[src/rtl/aes_pkg.sv]
// Shared AES definitions used by mix_columns_seq and its sub-modules.
//   mc_state_t   : MixColumns sequencer states
//   MC_*_COEF    : first matrix row for MixColumns / InvMixColumns, byte 0 in bits [31:24]
//   col_msb      : MSB bit index of column c in a 128-bit FIPS-197 state
//   byte_msb     : MSB bit index of byte r of column c in a 128-bit state
//   coef_byte    : byte i of a packed 4-byte coefficient row
package aes_pkg;

  typedef enum logic [1:0] {
    IDLE = 2'd0,
    CALC = 2'd1,
    DONE = 2'd2
  } mc_state_t;

  localparam logic [31:0] MC_FWD_COEF = 32'h02030101;
  localparam logic [31:0] MC_INV_COEF = 32'h0E0B0D09;

  function automatic logic [6:0] col_msb(input logic [1:0] c);
    return 7'd127 - {c, 5'd0};
  endfunction

  function automatic logic [6:0] byte_msb(input logic [1:0] c, input logic [1:0] r);
    return 7'd127 - {c, 5'd0} - {2'd0, r, 3'd0};
  endfunction

  function automatic logic [7:0] coef_byte(input logic [31:0] row, input int unsigned i);
    return row[31-8*i -: 8];
  endfunction

endpackage

[src/rtl/gf_mult.sv]
// GF(2^8) multiplier, reduction polynomial 0x11B, purely combinational.
//   a, b : operands
//   p    : product a*b
module gf_mult (
  input  logic [7:0] a,
  input  logic [7:0] b,
  output logic [7:0] p
);

  logic [7:0] acc;
  logic [7:0] sh;

  always_comb begin
    acc = '0;
    sh  = a;
    for (int unsigned i = 0; i < 8; i++) begin
      if (b[i]) acc = acc ^ sh;
      sh = sh[7] ? ({sh[6:0], 1'b0} ^ 8'h1B) : {sh[6:0], 1'b0};
    end
    p = acc;
  end

endmodule

[src/rtl/mix_column_word.sv]
// One AES column through the MixColumns (inv=0) or InvMixColumns (inv=1) matrix.
// Combinational; 16 GF multipliers with the coefficient selected by inv.
//   col_in  : input column, byte 0 in bits [31:24]
//   inv     : 0 = forward matrix, 1 = inverse matrix
//   col_out : transformed column, same byte order
module mix_column_word
  import aes_pkg::*;
(
  input  logic [31:0] col_in,
  input  logic        inv,
  output logic [31:0] col_out
);

  logic [7:0] prod [4][4];

  // Circulant matrix: row r uses the first row rotated right by r.
  for (genvar r = 0; r < 4; r++) begin : g_row
    for (genvar k = 0; k < 4; k++) begin : g_term
      localparam int unsigned CI = (k - r + 4) % 4;
      logic [7:0] coef;
      assign coef = inv ? coef_byte(MC_INV_COEF, CI) : coef_byte(MC_FWD_COEF, CI);
      gf_mult u_mul (
        .a (coef),
        .b (col_in[31-8*k -: 8]),
        .p (prod[r][k])
      );
    end
  end

  always_comb begin
    col_out = '0;
    for (int unsigned r = 0; r < 4; r++) begin
      col_out[31-8*r -: 8] = prod[r][0] ^ prod[r][1] ^ prod[r][2] ^ prod[r][3];
    end
  end

endmodule

[src/rtl/mix_columns_seq.sv]
// Sequential AES MixColumns / InvMixColumns: one 128-bit state per handshake,
// one column per clock, result held under valid/ready.
//   clk, rst_n           : clock, asynchronous active-low reset
//   in_valid/in_ready    : input handshake for in_state / in_inv
//   in_state             : FIPS-197 byte order state (byte 0 = bits [127:120])
//   in_inv               : 0 = MixColumns, 1 = InvMixColumns (sampled at acceptance)
//   out_valid/out_ready  : output handshake for out_state
//   out_state            : transformed state, registered
module mix_columns_seq
  import aes_pkg::*;
#(
  parameter int unsigned NCOL = 4
) (
  input  logic         clk,
  input  logic         rst_n,
  input  logic         in_valid,
  output logic         in_ready,
  input  logic [127:0] in_state,
  input  logic         in_inv,
  output logic         out_valid,
  input  logic         out_ready,
  output logic [127:0] out_state
);

  mc_state_t    state;
  mc_state_t    state_nxt;
  logic [1:0]   col;
  logic [127:0] work;
  logic         inv_q;
  logic         accept;
  logic [31:0]  col_cur;
  logic [31:0]  col_mix;

  always_ff @(posedge clk or negedge rst_n) begin
    if (!rst_n) state <= IDLE;
    else        state <= state_nxt;
  end

  always_comb begin
    state_nxt = IDLE;
    case (state)
      IDLE:    state_nxt = in_valid ? CALC : IDLE;
      CALC:    state_nxt = (col == 2'(NCOL - 1)) ? DONE : CALC;
      DONE:    state_nxt = out_ready ? IDLE : DONE;
      default: state_nxt = IDLE;
    endcase
  end

  always_comb begin
    in_ready  = (state == IDLE);
    out_valid = (state == DONE);
    out_state = work;
  end

  assign accept = in_valid && (state == IDLE);

  assign col_cur = work[col_msb(col) -: 32];

  mix_column_word u_mcw (
    .col_in  (col_cur),
    .inv     (inv_q),
    .col_out (col_mix)
  );

  // col wraps 3->0 on the last CALC edge, leaving it ready for the next state.
  always_ff @(posedge clk or negedge rst_n) begin
    if (!rst_n) begin
      col   <= '0;
      work  <= '0;
      inv_q <= 1'b0;
    end else if (accept) begin
      col   <= '0;
      work  <= in_state;
      inv_q <= in_inv;
    end else if (state == CALC) begin
      work[col_msb(col) -: 32] <= col_mix;
      col                      <= col + 2'd1;
    end
  end

endmodule

[config.mk]
export PLATFORM = asap7
export DESIGN_NAME = mix_columns_seq
export DESIGN_NICKNAME = d
export VERILOG_FILES = /design/src/rtl/aes_pkg.sv /design/src/rtl/gf_mult.sv /design/src/rtl/mix_column_word.sv /design/src/rtl/mix_columns_seq.sv
export SDC_FILE = /design/constraint.sdc
export NUM_CORES = 1
export LEC_CHECK = 0
export BUFFER_PORTS_ARGS = -buffer_cell BUFx2_ASAP7_75t_R
export CORE_ASPECT_RATIO = 1.2
export CORE_MARGIN = 1
export CORE_UTILIZATION = 30
export CORNER = BC
export DETAILED_ROUTE_END_ITERATION = 10
export PLACE_DENSITY = 0.52
export SETUP_SLACK_MARGIN = 2.0
export SLEW_MARGIN = 10
export SYNTH_ARGS = -nofsm -noshare
export SYNTH_HDL_FRONTEND = slang
export SYNTH_SLANG_ARGS = --single-unit
[constraint.sdc]
# times in ps, capacitances in fF
create_clock -name clk -period 690 [get_ports clk]
set_clock_uncertainty 15 [all_clocks]
set_input_delay 0 -clock clk [delete_from_list [all_inputs] [get_ports clk]]
set_output_delay 0 -clock clk [all_outputs]
set_load 2 [all_outputs]
==> summary.txt, run 1 <==
Outcome
  – Failing checks: hold timing
  – Outcome: finished, violations left

Floorplanning
  – DIE HEIGHT: 29.2 um
  – Initial Utilization: 0.304
  – Row count: 100
  – Top-level I/O count: 263
  – CORE AREA: 611 sq um
  – Die width: 24.7 um
  – Die area: 723 sq um

Routing
  – M2 wire length: 2.39 mm
  – M3 wire len: 3.76 mm
  – First-pass iteration count of the detailed router: 4
  – M4 routed WL: 720 um
  – Routed Antenna Nets: 0
  – Drt drc: 0
  – Via count: 18.7k
  – Uppermost layer routed: M5
  – DR vias/cell: 7.12
  – DRT iter0 DRCs: 466
  – Total Wirelength: 7.22 mm
  – Routed wire per std cell: 2.75 um

STA
  – Final Hold Violating Endpoints: 1
  – Min Tclk post-route: 523 ps
  – Tcrit/Tclk final: 0.758
  – Slew Limit Fails: 0
  – WHS: -0.123 ps
  – Slew headroom: 0.0223
  – Setup Viol. Count Final: 0
  – Achievable Freq: 1.91 GHz
  – Setup_tns: 0 ps
  – Worst slew pin tran: 313 ps
  – RSZ-0062 raised after global routing: false

Clocking
  – CTS Root Cell: BUFx8
  – CTS sink count: 133
  – Clock-pin slew on the worst setup and hold paths: 11 ps
  – CTS max path bufs: 2
  – Inserted Clock Buffers: 17
  – TritonCTS clock tree: built
  – Clock Latency Late Sink: 68 ps
  – H-tree level count: 4
  – Setup Fix Bufs, Post-CTS: 0

Worst setup path
  – CP Cell Sequence: BUFx3, BUFx6f, AND2x2, AO211x2, OA211x2, NOR2x1, XNOR2x2, XNOR2x2, XNOR2x2, AO221x1, BUFx2, INVx1, BUFx2, AOI21x1, BUFx2
  – Worst setup SP type: register
  – Crit end category: register
  – Crit Path Class: register to register
  – Critical path data arrival time: 555 ps
  – Crit path max-delay cell type: DFFASRHQNx1
  – Worst Path Required: 722 ps
  – Largest stage delay, worst path: 52 ps
  – Worst Path Max Fanout: 81

Yosys
  – Synth Warn #: 1
  – Dominant synthesized flop cell: DFFASRHQNx1
  – Post-synth cell types: 40
  – Synth Instances: 1309
  – Synthesized flop and latch total: 133
  – Seq/Total Area, Yosys: 0.272
  – Asr flop ratio synth: 1.00
  – Synth Cell Area: 186 sq um
  – Syn_area_per_cell: 0.142 sq um

Placement
  – Hpwl dp: 4.96 mm
  – Port bufs: 262
  – GP Congestion: 0.607

Layout
  – Seq. cell area: 50.4 sq um
  – Most frequent cells in the layout: 1019 x BUFx2, 158 x INVx1, 147 x XNOR2x2, 133 x DFFASRHQNx1, 133 x TIEHIx1
  – Footprint of the multi-input gates: 120 sq um
  – N_diodes: 0
  – # fillers: 2847
  – Ratio of cells with drive above 1 in the final layout: 0.629
  – Area Overhead vs Synth: 46.5%
  – Layout Nets: 2542
  – Commonest non-fill, non-tap cell in the layout: BUFx2

Run
  – Max_cap viols: 0

Global route
  – Largest net degree at the start of global routing: 90
  – GR Util All Layers: 0.109
  – Vias in the first global route: 15.0k
  – First-pass GRT wire length: 9.42 mm
  – Total congestion overflow: 0

Min path
  – HP Class: input pin to register
-- routing by layer --
metal / vias up / GRT usage
M6: 0 / 0
M3: 1550 / 0.235
M2: 10400 / 0.234
M1: 6481 / -
M5: 0 / 0.0310
M4: 282 / 0.0282
M7: - / 0
-- worst max-delay path, delay by kind of cell, from the launching register on --
| kind | cells | cell delay [ps] |
|---|---|---|
| buf+inv | 6 | 124 |
| compound gates | 4 | 89 |
| xor+xnor | 3 | 79 |
| simple gates | 2 | 66 |
| flops | 1 | 52 |
-- per-stage QoR --
step	hold WS [ps]	cell area, sq um	utilization	std cells	setup WS, ps
floorplan	-31.9	191	-	1441	364
CTS	-54.7	244	0.400	2243	236
detailed placement	-0.635	210	0.343	1833	260
global placement	-0.148	210	0.343	1833	256
global route	0.494	272	0.445	2622	188
finish	-0.123	272	0.445	2622	167
-- cell type report --
class	count	share of cell area
inverters	161	0.0262
clock buffers	22	0.0222
repair buffers	1031	0.278
multi-input cells	932	0.442
tie cells	133	0.0214
well taps	200	0.0214
clock inverters	10	0.00316
flip-flops and latches	133	0.185
-- cell usage after synthesis (38+ instances only) --
| master | number | area (sq um) |
|---|---|---|
| DFFASRHQNx1 | 133 | 50.4 |
| OA21x2 | 54 | 5.51 |
| XNOR2x2 | 147 | 23.6 |
| NAND2x1 | 58 | 5.07 |
| INVx1 | 158 | 6.91 |
| BUFx2 | 61 | 4.45 |
| XOR2x2 | 54 | 8.66 |
| AND3x1 | 56 | 4.90 |
| AO21x1 | 77 | 6.74 |
| XNOR2x1 | 51 | 8.92 |
| AO221x1 | 69 | 10.1 |
| AO211x2 | 38 | 8.86 |
| AND2x2 | 73 | 6.39 |
| OA211x2 | 57 | 6.65 |
-- flip-flops by register name (all words and copies together), names as in the netlist --
signal / cells
col: 2
inv_q: 1
out_state: 128
state: 2
-- repair_timing --
item	CTS	global route
hold buffers	378	379
hold endpoints to repair	207	201
gates resized for setup	0	0
-- logic make-up (layout without fill, tap and decap cells) --
logic type,count (synthesis),after routing,synth area share
flops,133,133,0.272
other cells,1,133,0.000236
compound gates,402,402,0.285
simple gates,273,273,0.135
buf+inv,243,1224,0.0808
xor+xnor,257,257,0.226
-- path summary, 6_finish.rpt --
kind	end	cells after the start	start	slack, ps
min in group asynchronous	out_state[86]	6	rst_n	1
max reg2reg	out_state[102]	15	col[1]	167
min	out_state[85]	9	in_state[85]	-0.1
max in group asynchronous	out_state[96]	6	rst_n	600
max	out_state[102]	15	col[1]	167
min reg2reg	out_state[126]	2	out_state[126]	43
Power of run 1 is not shown: default switching activity piles up to over one toggle a cycle in this logic, so the estimate is an artifact.
==> run 2: changes to the inputs <==
==> constraint.sdc (replaced) <==
# times in ps, capacitances in fF
create_clock -name clk -period 510 [get_ports clk]
set_clock_uncertainty 15 [all_clocks]
set_input_delay 0 -clock clk [delete_from_list [all_inputs] [get_ports clk]]
set_output_delay 0 -clock clk [all_outputs]
set_load 2 [all_outputs]
==> run 2 against run 1 <==
  * Highest routed layer unchanged
  * Sequential share of layout area down 0.073 points
  * Maximum frequency increased by 17%
  * Critical path depth decreased by 3
  * Cell area grew 0.40%
  * Die area stayed put
  * The run ends with slew limit unresolved
  * Global-route usage is 0.19 points lower
  * Non-clock buffer count up 12
==> summary.txt, run 2 (same netlist as run 1, synthesis figures left out) <==
Layout
  – Commonest non-fill, non-tap cell in the layout: BUFx2 (unchanged)
  – Most frequent cells in the layout: 1026 x BUFx2, 158 x INVx1, 147 x XNOR2x2, 133 x DFFASRHQNx1, 133 x TIEHIx1 (was 1019 x BUFx2, 158 x INVx1, 147 x XNOR2x2, 133 x DFFASRHQNx1, 133 x TIEHIx1)
  – Design Area, Final: 273 sq um (was 272 sq um)
  – Largest register FFs: 128 (unchanged)
  – Layout Nets: 2554 (was 2542)
  – Area Overhead vs Synth: 47.1% (was 46.5%)
  – Util after Layout: 0.447 (was 0.445)
  – Ratio of cells with drive above 1 in the final layout: 0.630 (was 0.629)
  – N_diodes: 0 (unchanged)
  – # fillers: 2854 (was 2847)

STA
  – Final Hold Violating Endpoints: 0 (was 1)
  – Setup_tns: 0 ps (unchanged)
  – RSZ-0062 raised after global routing: false (unchanged)
  – Achievable Freq: 2.24 GHz (was 1.91 GHz)
  – Slew headroom: -0.223 (was 0.0223)
  – Setup Viol. Count Final: 0 (unchanged)
  – Slew Limit Fails: 50 (was 0)
  – PnR worst setup slack: 63.8 ps (was 167 ps)
  – Worst slew pin tran: 391 ps (was 313 ps)
  – Min Tclk post-route: 446 ps (was 523 ps)
  – Tcrit/Tclk final: 0.875 (was 0.758)

Floorplanning
  – Die area: 723 sq um (unchanged)
  – DIE HEIGHT: 29.2 um (unchanged)
  – CORE AREA: 611 sq um (unchanged)
  – Top-level I/O count: 263 (unchanged)
  – Row count: 100 (unchanged)
  – Initial Utilization: 0.304 (unchanged)
  – Die width: 24.7 um (unchanged)

Worst setup path
  – Crit Path Class: register to register (unchanged)
  – Worst setup SP type: register (unchanged)
  – Critical path data arrival time: 480 ps (was 555 ps)
  – Worst Path Required: 544 ps (was 722 ps)
  – Crit end category: register (unchanged)
  – Worst Path Max Fanout: 60 (was 81)

Min path
  – HP Class: input pin to register (unchanged)

Placement
  – Placed Area: 210 sq um (about the same)
  – Port bufs: 262 (unchanged)
  – Dpl ws: 104 ps (was 260 ps)
  – GP Congestion: 0.612 (was 0.607)
  – Hpwl dp: 4.97 mm (was 4.96 mm)

Routing
  – DRT iter0 DRCs: 513 (was 466)
  – First-pass iteration count of the detailed router: 4 (unchanged)
  – Via count: 18.4k (was 18.7k)
  – Drt drc: 0 (unchanged)
  – M4 routed WL: 680 um (was 720 um)
  – Total Wirelength: 7.07 mm (was 7.22 mm)
  – Routed Antenna Nets: 0 (unchanged)
  – Routed wire per std cell: 2.69 um (was 2.75 um)
  – M3 wire len: 3.72 mm (was 3.76 mm)
  – DR vias/cell: 7.01 (was 7.12)
  – M2 wire length: 2.39 mm (about the same)

Global route
  – Vias in the first global route: 14.7k (was 15.0k)
  – First-pass GRT wire length: 9.30 mm (was 9.42 mm)
  – Largest net degree at the start of global routing: 96 (was 90)
  – GR Util All Layers: 0.107 (was 0.109)
  – Total congestion overflow: 0 (unchanged)

Clocking
  – CTS Root Cell: BUFx8 (unchanged)
  – Clock-pin slew on the worst setup and hold paths: 11 ps (about the same)
  – Clock Latency Late Sink: 70 ps (was 68 ps)
  – H-tree level count: 4 (unchanged)
  – CTS max path bufs: 2 (unchanged)
  – CTS sink count: 133 (unchanged)
  – Setup Fix Bufs, Post-CTS: 0 (unchanged)
  – TritonCTS clock tree: built (unchanged)
  – Inserted Clock Buffers: 17 (unchanged)

Outcome
  – Outcome: finished, violations left (unchanged)
  – Failing checks: slew limit (was hold timing)

Run
  – Max_cap viols: 0 (unchanged)
-- run 2: cell count changes in the layout (fill, tap and decap cells not counted), sizes merged --
cell,delta
BUF,+12
INV,-1
-- run 2: cell type report --
| type | instances | area (sq um) | share of cell area |
|---|---|---|---|
| clock inverters | 9 | 0.787 | 0.00288 |
| inverters | 161 | 7.13 | 0.0261 |
| multi-input cells | 932 | 120 | 0.441 |
| clock buffers | 22 | 6.30 | 0.0231 |
| well taps | 200 | 5.83 | 0.0214 |
| repair buffers | 1043 | 76.4 | 0.280 |
| flip-flops and latches | 133 | 50.4 | 0.185 |
| tie cells | 133 | 5.82 | 0.0213 |
-- run 2: metal layers --
metal	vias up	share of wire	track usage
M7	-	0	0
M6	0	0	0
M2	10200	0.34	0.236
M4	237	0.096	0.0246
M3	1539	0.53	0.231
M5	0	0.039	0.0269
M1	6499	-	-
-- run 2: through the flow --
| stage | hold WS, ps | cells |
|---|---|---|
| finish | 1.81 | 2633 |
| global route | 0.522 | 2633 |
| CTS | -57.1 | 2245 |
| detailed placement | -0.222 | 1837 |
| global placement | -0.409 | 1837 |
| floorplan | -31.9 | 1441 |
-- run 2: final timing paths --
check                                     from              to  slack (ps)  cells after the start
min in group asynchronous                rst_n   out_state[13]           9                      7
worst max-delay path                    col[0]  out_state[122]          64                     12
worst min-delay path              in_state[77]   out_state[77]           2                      9
worst max register to register          col[0]  out_state[122]          64                     12
max in group asynchronous                rst_n   out_state[51]         324                      8
worst min register to register  out_state[126]  out_state[126]          42                      2
-- run 2: timing repair --
action / in CTS / in global routing
resized for setup: 0 / 0
hold buffers: 377 / 388
hold endpoints to repair: 208 / 129
-- run 2: critical path, stage by stage (launching register included) --
cell and delay, ps:
DFFASRHQNx1 45, BUFx3 52, OA211x2 72, NOR2x1 28, XNOR2x2 34, NOR2x1 10
XOR2x2 28, XNOR2x1 19, XNOR2x2 30, AO221x1 22, BUFx2 14, AND2x2 13
BUFx2 12
Power of run 2 is left out for the same reason.
==> run 3: changes to the inputs <==
==> constraint.sdc (replaced) <==
# times in ps, capacitances in fF
create_clock -name clk -period 510 [get_ports clk]
set_clock_uncertainty 15 [all_clocks]
set_input_delay 102 -clock clk [delete_from_list [all_inputs] [get_ports clk]]
set_output_delay 102 -clock clk [all_outputs]
set_load 2 [all_outputs]
==> run 3 against run 2 <==
  * The run now ends clean
  * Global-route usage is 0.25 points lower
  * Die area stayed put
  * Non-clock buffer count is 764 lower
  * Register-to-register slack better by 21 ps
==> summary.txt, run 3 (same netlist as run 1, synthesis figures left out) <==
Routing
  – DRT iter0 DRCs: 430 (was 513)
  – Routed Antenna Nets: 0 (unchanged)
  – First-pass iteration count of the detailed router: 4 (unchanged)
  – DR vias/cell: 7.97 (was 7.01)
  – Drt drc: 0 (unchanged)
  – Routed wire per std cell: 3.44 um (was 2.69 um)
  – Via count: 14.9k (was 18.4k)
  – Total Wirelength: 6.44 mm (was 7.07 mm)

Global route
  – GR Util All Layers: 0.104 (was 0.107)
  – Largest net degree at the start of global routing: 96 (unchanged)
  – Total congestion overflow: 0 (unchanged)
  – First-pass GRT wire length: 8.96 mm (was 9.30 mm)
  – Vias in the first global route: 13.0k (was 14.7k)

Run
  – Max_cap viols: 0 (unchanged)

Clocking
  – Hold_buf cts: 0 (was 377)
  – Clock Latency Late Sink: 68 ps (was 70 ps)
  – TritonCTS clock tree: built (unchanged)
  – CTS max path bufs: 2 (unchanged)
  – CTS Root Cell: BUFx8 (unchanged)
  – CTS-repair resized insts: 0 (unchanged)
  – Clock-pin slew on the worst setup and hold paths: 12 ps (was 11 ps)
  – Setup Fix Bufs, Post-CTS: 0 (unchanged)
  – H-tree level count: 4 (unchanged)
  – Inserted Clock Buffers: 17 (unchanged)
  – CTS sink count: 133 (unchanged)

STA
  – Worst slew pin tran: 262 ps (was 391 ps)
  – Slew headroom: 0.183 (was -0.223)
  – Setup_tns: 0 ps (unchanged)
  – Setup Viol. Count Final: 0 (unchanged)
  – Slew Limit Fails: 0 (was 50)
  – Tcrit/Tclk final: 0.834 (was 0.875)
  – Final Hold Violating Endpoints: 0 (unchanged)
  – RSZ-0062 raised after global routing: false (unchanged)
  – Min Tclk post-route: 425 ps (was 446 ps)
  – Achievable Freq: 2.35 GHz (was 2.24 GHz)

Min path
  – HP Class: input pin to asynchronous set/reset pin (was input pin to register)

Worst setup path
  – Worst path most repeated cell: XNOR2x2
  – R2R Path Start: col[0] (unchanged)
  – CP startpoint: col[0] (unchanged)
  – Worst Path Max Fanout: 60 (unchanged)
  – Largest stage delay, worst path: 71 ps (was 72 ps)
  – Crit Path Class: register to register (unchanged)
  – Crit path max-delay cell type: OA211x2 (unchanged)
  – Delay-heaviest family, CP: XOR/XNOR gates (unchanged)
  – Worst Path Required: 541 ps (was 544 ps)
  – Critical path data arrival time: 456 ps (was 480 ps)
  – CP Cell Sequence: BUFx3, OA211x2, NOR2x1, XNOR2x2, XOR2x2, XNOR2x2, NAND2x1, XNOR2x2, XNOR2x2, AOI21x1 (was BUFx3, OA211x2, NOR2x1, XNOR2x2, NOR2x1, XOR2x2, XNOR2x1, XNOR2x2, AO221x1, BUFx2, AND2x2, BUFx2)
  – Buf/Inv on CP: 1 (was 3)
  – Crit end category: register (unchanged)
  – Worst setup SP type: register (unchanged)

Placement
  – GP Congestion: 0.628 (was 0.612)
  – Placed Area: 210 sq um (about the same)
  – Hpwl dp: 5.01 mm (was 4.97 mm)
  – Port bufs: 262 (unchanged)

Layout
  – Area Overhead vs Synth: 17.3% (was 47.1%)
  – Commonest non-fill, non-tap cell in the layout: BUFx2 (unchanged)
  – Design Area, Final: 218 sq um (was 273 sq um)
  – Layout Nets: 1790 (was 2554)
  – Ratio of cells with drive above 1 in the final layout: 0.462 (was 0.630)
  – Largest register FFs: 128 (unchanged)
  – N_diodes: 0 (unchanged)
  – Most frequent cells in the layout: 263 x BUFx2, 158 x INVx1, 147 x XNOR2x2, 133 x DFFASRHQNx1, 133 x TIEHIx1 (was 1026 x BUFx2, 158 x INVx1, 147 x XNOR2x2, 133 x DFFASRHQNx1, 133 x TIEHIx1)

Floorplanning
  – Row count: 100 (unchanged)
  – Die width: 24.7 um (unchanged)
  – Die area: 723 sq um (unchanged)
  – DIE HEIGHT: 29.2 um (unchanged)
  – Initial Utilization: 0.304 (unchanged)
  – CORE AREA: 611 sq um (unchanged)
  – Top-level I/O count: 263 (unchanged)

Outcome
  – Outcome: finished, final reports clean (was finished, violations left)
## run 3: layer usage
| metal | routed length (um) | GRT usage |
|---|---|---|
| M5 | 226 | 0.0264 |
| M3 | 3320 | 0.225 |
| M7 | 0 | 0 |
| M4 | 554 | 0.0270 |
| M2 | 2340 | 0.228 |
| M6 | 1 | 0.000341 |
## run 3: worst reg2reg max path, stage by stage (launching register included)
cell	delay, ps
DFFASRHQNx1	45
BUFx3	50
OA211x2	103
NOR2x1	29
XNOR2x2	35
XOR2x2	25
XNOR2x2	25
NAND2x1	8
XNOR2x2	24
XNOR2x2	34
AOI21x1	12
## run 3: final cells by class
cell class                 instances  area [sq um]
clock inverter                    12          1.55
tap                              200          5.83
fill                            3004           393
sequential                       133          50.4
multi-input combinational        932           120
clock buffer                      20          5.69
tie                              133          5.82
timing repair buffer             279          21.0
inverter                         161          7.13
## run 3: worst paths after layout
| path | endpoint | slack [ps] | depth (start not counted) |
|---|---|---|---|
| min | out_state[122] | 31 | 1 |
| min reg2reg | out_state[126] | 32 | 1 |
| max reg2reg | out_state[115] | 85 | 10 |
| min in group clk | out_state[126] | 32 | 1 |
| max | out_state[115] | 85 | 10 |
| max in group asynchronous | out_state[87] | 315 | 2 |
## run 3: metrics by stage
step                      instances  worst slack [ps]   util  hold slack [ps]
final                          1870              84.9  0.356             31.2
after floorplan                1441               184      -             25.3
after CTS                      1869              94.3  0.356             28.4
after global routing           1870              82.9  0.356             32.3
after detailed placement       1837               101  0.344             31.5
after global placement         1837               102  0.344             31.3
Power of run 3 is left out for the same reason.
